**config.mk**
```make
export PLATFORM = ihp-sg13g2
export DESIGN_NAME = shot_clock_timer
export DESIGN_NICKNAME = d
export VERILOG_FILES = /design/src/rtl/shot_clock_timer.sv
export SDC_FILE = /design/constraint.sdc
export NUM_CORES = 1
export LEC_CHECK = 0
export BUFFER_PORTS_ARGS = -buffer_cell sg13g2_buf_1
export CAP_MARGIN = 10
export CORE_AREA = 18 18 81 84
export CTS_CLUSTER_SIZE = 8
export DETAILED_ROUTE_END_ITERATION = 10
export DIE_AREA = 0 0 99 102
export PLACE_DENSITY = 0.47
export SLEW_MARGIN = 20
export SYNTH_ARGS = -nofsm -noshare
export SYNTH_HDL_FRONTEND = slang
export SYNTH_SLANG_ARGS = --single-unit
```
**constraint.sdc**
```tcl
create_clock -name clk -period 1.31 [get_ports clk]
set_input_delay 0.262 -clock clk [delete_from_list [all_inputs] [get_ports clk]]
set_output_delay 0.262 -clock clk [all_outputs]
set_load 0.02 [all_outputs]
```
**src/rtl/shot_clock_timer.sv**
```systemverilog
// Billiard shot clock: BCD seconds countdown with pause, warning window and
// a one-cycle time_up pulse on reaching 00.
module shot_clock_timer #(
    parameter logic [3:0] START_TENS = 4'd3,
    parameter logic [3:0] START_ONES = 4'd0,
    parameter int         WARN_SEC   = 5
) (
    input  logic       clk,
    input  logic       resetN,
    input  logic       one_sec,
    input  logic       start_shot,
    input  logic       pause,
    input  logic       stop,
    output logic [3:0] tens,
    output logic [3:0] ones,
    output logic       running,
    output logic       warning,
    output logic       time_up,
    output logic       expired
);

    typedef enum logic [1:0] {IDLE, RUNNING, PAUSED, EXPIRED} state_t;

    state_t     state;
    logic [7:0] remaining;

    if ((START_TENS == 4'd0 && START_ONES == 4'd0) || START_TENS > 4'd9 ||
        START_ONES > 4'd9 || WARN_SEC < 0 || WARN_SEC > 99) begin : g_bad_param
        $error("shot_clock_timer: START must be BCD 01..99 and WARN_SEC 0..99");
    end

    always_ff @(posedge clk or negedge resetN) begin
        if (!resetN) begin
            state   <= IDLE;
            tens    <= START_TENS;
            ones    <= START_ONES;
            time_up <= 1'b0;
        end else begin
            time_up <= 1'b0;
            if (stop) begin
                state <= IDLE;
                tens  <= START_TENS;
                ones  <= START_ONES;
            end else if (start_shot) begin
                state <= RUNNING;
                tens  <= START_TENS;
                ones  <= START_ONES;
            end else begin
                case (state)
                    RUNNING: begin
                        // A tick coinciding with pause entry is dropped.
                        if (pause) begin
                            state <= PAUSED;
                        end else if (one_sec) begin
                            if (tens == 4'd0 && ones <= 4'd1) begin
                                state   <= EXPIRED;
                                tens    <= 4'd0;
                                ones    <= 4'd0;
                                time_up <= 1'b1;
                            end else if (ones == 4'd0) begin
                                ones <= 4'd9;
                                tens <= tens - 4'd1;
                            end else begin
                                ones <= ones - 4'd1;
                            end
                        end
                    end
                    PAUSED: begin
                        if (!pause) state <= RUNNING;
                    end
                    default: ;
                endcase
            end
        end
    end

    assign remaining = 8'(tens) * 8'd10 + 8'(ones);

    assign running = (state == RUNNING);
    assign expired = (state == EXPIRED);
    assign warning = (state == RUNNING || state == PAUSED) && (remaining <= 8'(WARN_SEC));

endmodule
```
==> results of run 1 <==
final cells by class:
cell class | instances | area share
clock buffers | 3 | 0.0200
clock inverters | 1 | 0.00399
inverters | 8 | 0.0320
multi-input cells | 56 | 0.438
flip-flops and latches | 11 | 0.398
repair buffers | 20 | 0.108
per-layer routing:
layer	share of wire	vias up
Metal5	0	-
Metal4	0.014	0
Metal3	0.45	4
Metal2	0.54	273
Metal1	-	325
critical path: cells and delay by family (launching register included):
kind | cells | cell delay [ns]
and+or+nand+nor | 3 | 0.39
buffers and inverters | 1 | 0.13
DFF | 1 | 0.23
how the worst max path moves through the flow:
stage / slack [ns] / depth (start not counted) / endpoint
after global placement: 0.18 / 5 / ones[1]
after CTS: 0.05 / 4 / warning
after detailed placement: 0.16 / 5 / ones[1]
final: 0.14 / 4 / warning
after floorplan: 0.28 / 3 / warning
after global routing: 0.01 / 4 / warning
cells in the final DEF (no fill, tap or decap), types with 3 or more instances in the layout:
cell type,instances
and2_1,3
nor2_1,4
buf_2,4
buf_1,19
a21oi_1,9
inv_1,9
or2_1,3
dfrbpq_1,9
nor4_2,3
nor4_1,3
nor3_1,7
o21ai_1,6
power groups by stage:
stage               Combinational [mW]  Sequential [mW]  Clock [mW]
global placement                0.0366            0.467           0
CTS                             0.0370            0.457       0.126
floorplan                       0.0223            0.467           0
detailed placement              0.0367            0.467           0
global route                    0.0413            0.457       0.135
finish                          0.0366            0.459       0.118
registers in the layout, indices dropped and copies added (netlist names):
| signal | count |
|---|---|
| tens | 4 |
| ones | 4 |
| time_up | 1 |
| state | 2 |
cells by family after synthesis:
logic type | synth area share
XOR/XNOR | 0.0122
flip-flops | 0.454
AO/OA/AOI/OAI | 0.115
multiplexers | 0.0321
buffers and inverters | 0.0550
AND/OR/NAND/NOR | 0.332
through the flow:
step	instance area, µm²	setup WS, ns	util	hold slack, ns	instances
final	1360	0.136	0.340	0.214	99
after global routing	1360	0.00950	0.340	0.224	99
after CTS	1340	0.0509	0.335	0.209	99
after detailed placement	1310	0.160	0.327	0.316	95
after global placement	1310	0.177	0.327	0.308	95
after floorplan	1190	0.278	-	0.297	77
==> summary.txt, run 1 <==
================================================================================
Cells taking the most area after synthesis ........................ dfrbpq_1 (45%), a21oi_1 (6.9%), nor3_1 (5.4%), o21ai_1 (4.6%), inv_1 (3.7%)
Hold Path Sink ....................................................     state[0]
Result of the run ................................................. finished clean
Metal3 wirelength from detailed routing ...........................      1.04 mm
Actual slew at the worst max-slew pin .............................     0.331 ns
Max Fclk ..........................................................    0.852 GHz
Synth cell count leaders .......................................... dfrbpq_1 (11), a21oi_1 (9), inv_1 (8)
Count of boundary I/O pins ........................................           18
Number of max-capacitance violations reported .....................            0
Resized Gates After CTS ...........................................            0
Number of instances on the worst hold path ........................            2
Wire per inst .....................................................      23.4 µm
Setup repair after global routing missed its margin ...............        false
P_leak ............................................................       167 nW
Floorplan die area ................................................   10,100 µm²
Post-detail-place hpwl ............................................      1.82 mm
Clock tree skew after final layout ................................   0.00142 ns
DRC violation count after routing .................................            0
Average cell area after synthesis .................................     15.4 µm²
Switching power total .............................................      97.1 µW
Clk buf depth .....................................................            2
Switching share of total power ....................................        0.158
Clk pwr share .....................................................        0.193
Largest fanout on the critical path ...............................            5
Overall Global Routing Usage ......................................       0.0342
Clock insertion delay at the later pin of the skew report .........      0.16 ns
Share of cells above drive strength 1 .............................        0.121
Count of endpoints failing hold in the final timing report ........            0
Yosys synthesis warning count .....................................            1
Critical Path Max Stage Delay .....................................      0.23 ns
Cell Int Power ....................................................       516 µW
First-pass GRT wire length ........................................      3.78 mm
VDD IR max ........................................................      1.71 mV
Sum of overflow across all layers after global routing ............            0
Headroom to the max-slew limit ....................................        0.868
Total length of routed wires ......................................      2.32 mm
Sequential fraction of the synthesis area .........................        0.454
Metal4 track demand over resource .................................            0
CTS clk-pin slew, worst paths .....................................      0.06 ns
Number of fillers in the final layout .............................          273
First element of the critical path ................................      tens[2]
Post-route clock period utilization ...............................        0.896
Final Total Pwr ...................................................       613 µW
Reg-to-reg setup timing slack .....................................      0.21 ns
Post-layout net count .............................................          106
Critical path startpoint category .................................    flip-flop
Synth Net Count ...................................................           83
Source of the worst register-to-register timing path ..............     state[0]
Number of buffers added for setup after CTS .......................            0
Post-synthesis cell type count ....................................           24
Accumulated negative setup slack ..................................         0 ns
Vias ..............................................................          602
Cell Area, Synth ..................................................     1190 µm²
Count of endpoints failing setup in the final report ..............            0
Max-slew violations ...............................................            0
Routed Metal4 length ..............................................        32 µm
Critical path data arrival time ...................................      0.91 ns
Post-route antenna net violation count ............................            0
FP Rows ...........................................................           17
CP max-delay cell .................................................     dfrbpq_1
Layout-stage area growth over the synthesis result ................        14.8%
Core outline area .................................................     4010 µm²
Number of clock buffers inserted by TritonCTS .....................            3
Initial standard-cell utilization of the core .....................        0.296
GR Metal3 Demand/Resource .........................................       0.0528
Synth Flop Type ...................................................     dfrbpq_1
Most frequent cell after synthesis ................................     dfrbpq_1
Via-per-instance ratio ............................................         6.08
Required time at the worst-slack endpoint .........................      1.05 ns
Largest net degree at the start of global routing .................            9
Wire length on Metal2 .............................................      1.25 mm
Synth Instances ...................................................           77
Root buffer selected by CTS .......................................        buf_2
Total of hold buffers inserted after clock tree synthesis .........            0
# Taps ............................................................            0
Cells along the critical path ..................................... nor2_1 -> nand2_2 -> nor4_2 -> buf_2
GR peak layer .....................................................       Metal2
Critical path endpoint category ...................................   output pin
Clock tree from TritonCTS .........................................        built
Flip-flop and latch count after synthesis .........................           11
Seq pwr share .....................................................        0.748
Number of DRC violations after detailed-routing iteration 0 .......           28
Critical path type ................................................   reg -> out
Depth of the CTS H-tree ...........................................            1
Metal2 capacity usage during global routing .......................       0.0874
HP Start ..........................................................         stop
Dominant cell type by area after synthesis ........................     dfrbpq_1
Total area of multi-input combinational cells .....................      597 µm²
Total area of sequential cells ....................................      543 µm²
Number of sinks handled by clock tree synthesis ...................           11
Logic gate share of total power ...................................        0.060
Vias in the first global route ....................................          655
Die width .........................................................        99 µm
First-pass DRT Iterations .........................................            3
Worst min-delay path category .....................................    in -> reg
Die height ........................................................       102 µm
Clock period minus final worst setup slack ........................      1.17 ns
Power per unit of standard cell area ..............................   450 nW/µm²
Number of antenna violations at the first check in global routing .            0
Area fraction of the dominant cell type after synthesis ...........        0.454
Port Buf Inserts ..................................................           17
Worst r2r dst .....................................................      ones[1]
Reg2Reg Depth .....................................................            4
Diode insertion count for antenna repair ..........................            0
Pins over their fanout limit ......................................            0
Routability congestion estimate from global placement .............        0.460
================================================================================
No activity file was read; power rests on OpenSTA's default activity.
==> inputs of run 2 (changes only) <==
SETUP_SLACK_MARGIN = 0.3   (was unset)
==> run 2 against run 1 <==
Effect of this change: cell count is 15% higher; global-route usage grew 0.13 points; critical path depth unchanged; clock skew is essentially flat; via count is 9.6% higher; die area is the same; design area is 15% higher; power up 1.5%.
==> summary.txt, run 2 (synthesis gave the netlist of run 1 again) <==
================================================================================
VDD IR max ........................................................      3.60 mV
DRC violation count after routing .................................            0
Post-detail-place hpwl ............................................      1.84 mm
Registers with the most flip-flops ................................ ones x4, tens x4, state x2
Total of hold buffers inserted after clock tree synthesis .........            0
Critical path endpoint category ...................................    flip-flop
Vias ..............................................................          660
# Taps ............................................................            0
P_leak ............................................................       155 nW
Root buffer selected by CTS .......................................        buf_2
Vias in the first global route ....................................          622
Number of fillers in the final layout .............................          272
Pins over their fanout limit ......................................            0
Largest net degree at the start of global routing .................            9
Most common cell after layout, fill and taps aside ................        buf_1
Critical path data arrival time ...................................      1.14 ns
Crit path to ......................................................      tens[2]
Number of max-capacitance violations reported .....................            0
Clock insertion delay at the later pin of the skew report .........      0.17 ns
Power per unit of standard cell area ..............................   399 nW/µm²
Accumulated negative setup slack ..................................         0 ns
Worst min-delay path category .....................................    in -> reg
Max-slew violations ...............................................            0
Count of endpoints failing hold in the final timing report ........            0
Source of the worst register-to-register timing path ..............      ones[2]
Setup repair after global routing missed its margin ...............         true
Number of sinks handled by clock tree synthesis ...................           11
Clock tree from TritonCTS .........................................        built
Count of endpoints failing setup in the final report ..............            0
Number of antenna violations at the first check in global routing .            0
Post-layout net count .............................................          121
Clock period minus final worst setup slack ........................      1.08 ns
Wire per inst .....................................................      23.8 µm
Routability congestion estimate from global placement .............        0.471
Actual slew at the worst max-slew pin .............................     0.203 ns
Port Buf Inserts ..................................................           17
Overall Global Routing Usage ......................................       0.0355
First-pass GRT wire length ........................................      3.90 mm
Cell Int Power ....................................................       520 µW
Critical path startpoint category .................................    flip-flop
Wire length on Metal2 .............................................      1.62 mm
Number of DRC violations after detailed-routing iteration 0 .......           68
Required time at the worst-slack endpoint .........................      1.37 ns
Seq pwr share .....................................................        0.738
Via-per-instance ratio ............................................         5.79
Largest fanout on the critical path ...............................            7
Floorplan die area ................................................   10,100 µm²
Switching share of total power ....................................        0.164
Die width .........................................................        99 µm
Routed Metal4 length ..............................................        23 µm
Clk buf depth .....................................................            2
Count of boundary I/O pins ........................................           18
DR top layer ......................................................       Metal4
Clk pwr share .....................................................        0.193
Die height ........................................................       102 µm
Logic gate share of total power ...................................        0.069
Post-route antenna net violation count ............................            0
Initial standard-cell utilization of the core .....................        0.296
Switching power total .............................................       102 µW
First element of the critical path ................................      ones[2]
Total length of routed wires ......................................      2.72 mm
CTS clk-pin slew, worst paths .....................................      0.07 ns
Sum of overflow across all layers after global routing ............            0
Clock tree skew after final layout ................................   0.00120 ns
Reg2Reg Depth .....................................................            4
FP Rows ...........................................................           17
Metal3 wirelength from detailed routing ...........................      1.07 mm
Post-route clock period utilization ...............................        0.824
Share of cells above drive strength 1 .............................        0.281
Diode insertion count for antenna repair ..........................            0
Critical path type ................................................   reg -> reg
Worst r2r dst .....................................................      tens[2]
Commonest non-fill, non-tap cells in the layout ................... buf_1 (30), inv_1 (8), a21oi_1 (8)
Max Fclk ..........................................................    0.927 GHz
Layout-stage area growth over the synthesis result ................        31.7%
Hold Slack ........................................................     0.209 ns
First-pass DRT Iterations .........................................            4
Number of clock buffers inserted by TritonCTS .....................            3
Depth of the CTS H-tree ...........................................            1
Reg-to-reg setup timing slack .....................................      0.23 ns
Core outline area .................................................     4010 µm²
Headroom to the max-slew limit ....................................        0.919
Result of the run ................................................. finished clean
================================================================================
-- run 2: cell types whose count changed in the layout (fill, tap and decap cells not counted), sizes merged --
cell  before  now
buf       23   38
-- run 2: worst min path at each step --
stage | end | from | depth (start not counted)
CTS | state[0] | stop | 2
detailed placement | tens[3] | tens[3] | 2
floorplan | tens[1] | tens[1] | 2
finish | state[0] | stop | 2
global placement | tens[3] | tens[3] | 2
global route | state[0] | stop | 2
-- run 2: cell type report --
type | instances | area [µm²] | share of cell area
Multi-Input combinational cell | 56 | 655 | 0.419
Sequential cell | 11 | 552 | 0.353
Timing Repair Buffer | 35 | 278 | 0.178
Inverter | 8 | 45.4 | 0.0290
Clock buffer | 3 | 27.2 | 0.0174
Clock inverter | 1 | 5.44 | 0.00348
-- run 2: timing repair --
item,4_1_cts,5_1_grt
endpoints found under the setup margin,7,11
gates resized for setup,11,13
pin swaps,4,3
setup buffers,6,9
-- run 2: power by group through the flow --
stage	Clock, mW	Sequential, mW	Combinational (mW)
2_1_floorplan	0	0.467	0.0226
3_3_place_gp	0	0.467	0.0371
3_5_place_dp	0	0.467	0.0372
4_1_cts	0.123	0.459	0.0387
5_1_grt	0.135	0.459	0.0474
6_report	0.120	0.460	0.0428
-- run 2: stage by stage --
step / utilization / area [µm²] / setup WS (ns) / power, mW / std cells
floorplan: - / 1200 / 0.320 / 0.490 / 77
global placement: 0.329 / 1320 / 0.168 / 0.504 / 95
detailed placement: 0.329 / 1320 / 0.154 / 0.504 / 95
CTS: 0.358 / 1440 / 0.223 / 0.620 / 105
global route: 0.390 / 1560 / 0.161 / 0.642 / 114
finish: 0.390 / 1560 / 0.231 / 0.623 / 114
-- run 2: critical path, cell delays in order, from the launching register on --
cell and delay (ns):
dfrbpq_1 0.24, or2_2 0.20, nor4_2 0.21, nand3_1 0.17, mux2_1 0.16
-- run 2: metal layers --
layer / GRT usage / up-vias
Metal1: - / 356
Metal3: 0.0517 / 4
Metal5: 0 / -
Metal4: 0 / 0
Metal2: 0.0945 / 300
==> inputs of run 3 (changes only) <==
ABC_AREA = 1   (was unset)
clock period = 1.1 ns   (was 1.31 ns; I/O delays follow)
==> run 3 against run 2 <==
Effect of this change: critical path depth is 1 higher; critical endpoint is now warning; clock power grew 24%; core utilization up 5.6 points; wire length up 0.92%; clock-buffer cell count is the same.
==> summary.txt, run 3 <==
================================================================================
Switching share of total power ....................................        0.238
Largest fanout on the critical path ...............................            3
Total of hold buffers inserted after clock tree synthesis .........            0
Worst min-delay path category .....................................    in -> reg
Cell Int Power ....................................................       742 µW
Share of the synthesized area in compound gates (AO/OA/AOI/OAI) ...        0.102
Initial standard-cell utilization of the core .....................        0.299
Floorplan die area ................................................   10,100 µm²
Average cell area after synthesis .................................     13.9 µm²
Diode insertion count for antenna repair ..........................            0
Port Buf Inserts ..................................................           17
Sequential fraction of the synthesis area .........................        0.450
Die width .........................................................        99 µm
Clk pwr share .....................................................        0.152
Share of cells above drive strength 1 .............................        0.456
Dominant cell type by area after synthesis ........................     dfrbpq_1
Registers with the most flip-flops ................................ ones x4, tens x4, state x2
Synth Instances ...................................................           86
Critical path endpoint category ...................................   output pin
Number of max-capacitance violations reported .....................            0
Vias in the first global route ....................................          644
First-pass GRT wire length ........................................      4.15 mm
Layout-stage area growth over the synthesis result ................        49.2%
Count of boundary I/O pins ........................................           18
Post-synthesis cell type count ....................................           18
Max-slew violations ...............................................            0
Combinational family with the most area after synthesis ........... simple AND/OR/NAND/NOR gates
Clock period minus final worst setup slack ........................      1.02 ns
Number of clock buffers inserted by TritonCTS .....................            3
Synth Net Count ...................................................           92
First-pass DRT Iterations .........................................            4
Post-route clock period utilization ...............................        0.929
Seq pwr share .....................................................        0.612
Die height ........................................................       102 µm
Area share of xor/xnor cells in the synthesized design ............       0.0485
Post-layout net count .............................................          143
Clock tree skew after final layout ................................   0.00939 ns
Count of endpoints failing hold in the final timing report ........            0
Routability congestion estimate from global placement .............        0.473
Switching power total .............................................       232 µW
Synth Flop Type ...................................................     dfrbpq_1
Critical path startpoint category .................................    flip-flop
Clock tree from TritonCTS .........................................        built
Total length of routed wires ......................................      2.74 mm
Commonest non-fill, non-tap cells in the layout ................... buf_1 (29), nand2_2 (16), buf_2 (15)
Actual slew at the worst max-slew pin .............................     0.228 ns
Most frequent cell after synthesis ................................      nand2_1
Flip-flop and latch count after synthesis .........................           11
Most common cell after layout, fill and taps aside ................        buf_1
Pins over their fanout limit ......................................            0
Overall Global Routing Usage ......................................       0.0385
Synth cell count leaders .......................................... nand2_1 (21), dfrbpq_1 (11), inv_1 (10)
Result of the run ................................................. finished clean
Via-per-instance ratio ............................................         5.16
Required time at the worst-slack endpoint .........................      0.88 ns
Critical path data arrival time ...................................      0.80 ns
Number of DRC violations after detailed-routing iteration 0 .......           34
Clk buf depth .....................................................            2
Logic gate share of total power ...................................        0.235
Cells taking the most area after synthesis ........................ dfrbpq_1 (45%), nand2_1 (13%), xnor2_1 (4.8%), inv_1 (4.5%), nand2_2 (4.5%)
VDD IR max ........................................................      1.51 mV
Cell Area, Synth ..................................................     1200 µm²
Area fraction of the dominant cell type after synthesis ...........        0.450
Simple-Gate Fraction of Synth Area ................................        0.339
Largest net degree at the start of global routing .................            9
Yosys synthesis warning count .....................................            1
Final Util ........................................................        0.446
Number of sinks handled by clock tree synthesis ...................           11
Critical path type ................................................   reg -> out
Post-detail-place hpwl ............................................      1.90 mm
Post-route antenna net violation count ............................            0
Headroom to the max-slew limit ....................................        0.909
P_leak ............................................................       146 nW
Reg-to-reg setup timing slack .....................................      0.08 ns
Power per unit of standard cell area ..............................   546 nW/µm²
Max Fclk ..........................................................    0.978 GHz
FP Rows ...........................................................           17
Vias ..............................................................          702
CTS clk-pin slew, worst paths .....................................      0.07 ns
Count of endpoints failing setup in the final report ..............            0
Post-Place Setup Slack ............................................     0.113 ns
Setup repair after global routing missed its margin ...............         true
Sum of overflow across all layers after global routing ............            0
Depth of the CTS H-tree ...........................................            1
Core outline area .................................................     4010 µm²
Final WS setup ....................................................    0.0777 ns
DRC violation count after routing .................................            0
Post-synthesis mux area share .....................................            0
Clock insertion delay at the later pin of the skew report .........      0.17 ns
Wire per inst .....................................................      20.2 µm
Root buffer selected by CTS .......................................        buf_2
# Taps ............................................................            0
Number of antenna violations at the first check in global routing .            0
================================================================================
==> run 3: cell types whose count changed after synthesis, sizes merged, moves of 3 or more <==
cell,previous run,this run
nand2,3,26
nor4,6,0
nor2,4,7
xnor2,1,4
and2,3,0
inv,8,12
a21oi,9,6
==> run 3: logic make-up after synthesis <==
family,count (synthesis)
and+or+nand+nor,46
AOI/OAI and AO/OA,13
buffers and inverters,12
xor gates and xnor gates,4
DFF,11
==> run 3: worst max-delay path: stages, from the launching register on <==
cell      delay (ns)
dfrbpq_2        0.22
buf_1           0.07
nor2b_1         0.07
nor2_2          0.06
nor3_2          0.09
buf_2           0.11
==> run 3: routing by layer <==
layer	vias up	GRT usage	wire, µm
Metal3	13	0.0520	1070
Metal5	-	0	0
Metal4	0	0	80
Metal2	305	0.108	1590
Metal1	384	-	-
==> run 3: repair_timing <==
action / 4_1_cts / 5_1_grt
pin swaps: 8 / 5
gates cloned: 0 / 0
setup buffers: 18 / 9
endpoints found under the setup margin: 15 / 21
resized for setup: 22 / 20
endpoints found under the hold margin: 0 / 0
==> run 3: area by class of cell <==
cell class	count	area, µm²
fill	268	2220
clock inverter	1	5.44
timing repair buffer	46	450
clock buffer	3	27.2
sequential	11	552
multi-input combinational	63	671
inverter	12	81.6
==> run 3: worst paths after layout <==
check | startpoint | end | depth (start not counted)
max | state[0] | warning | 5
min | stop | state[0] | 3
max reg2reg | tens[0] | tens[3] | 10
min reg2reg | tens[3] | tens[3] | 2
max in group asynchronous | resetN | time_up | 2
min in group asynchronous | resetN | tens[0] | 1
==> run 3: power by group through the flow <==
stage / combinational (mW) / clock, mW / sequential, mW
after floorplan: 0.0943 / 0 / 0.613
after global placement: 0.148 / 0 / 0.609
after detailed placement: 0.147 / 0 / 0.610
after CTS: 0.189 / 0.156 / 0.595
after global routing: 0.253 / 0.171 / 0.598
final: 0.230 / 0.149 / 0.597
==> run 3: through the flow <==
step | hold slack (ns) | cell area [µm²] | cells | total power [mW] | TNS (ns)
finish | 0.247 | 1790 | 136 | 0.975 | 0
global route | 0.252 | 1790 | 136 | 1.02 | -0.0173
CTS | 0.230 | 1610 | 127 | 0.940 | 0
detailed placement | 0.324 | 1360 | 105 | 0.757 | 0
global placement | 0.333 | 1360 | 105 | 0.757 | 0
floorplan | 0.298 | 1220 | 86 | 0.707 | 0
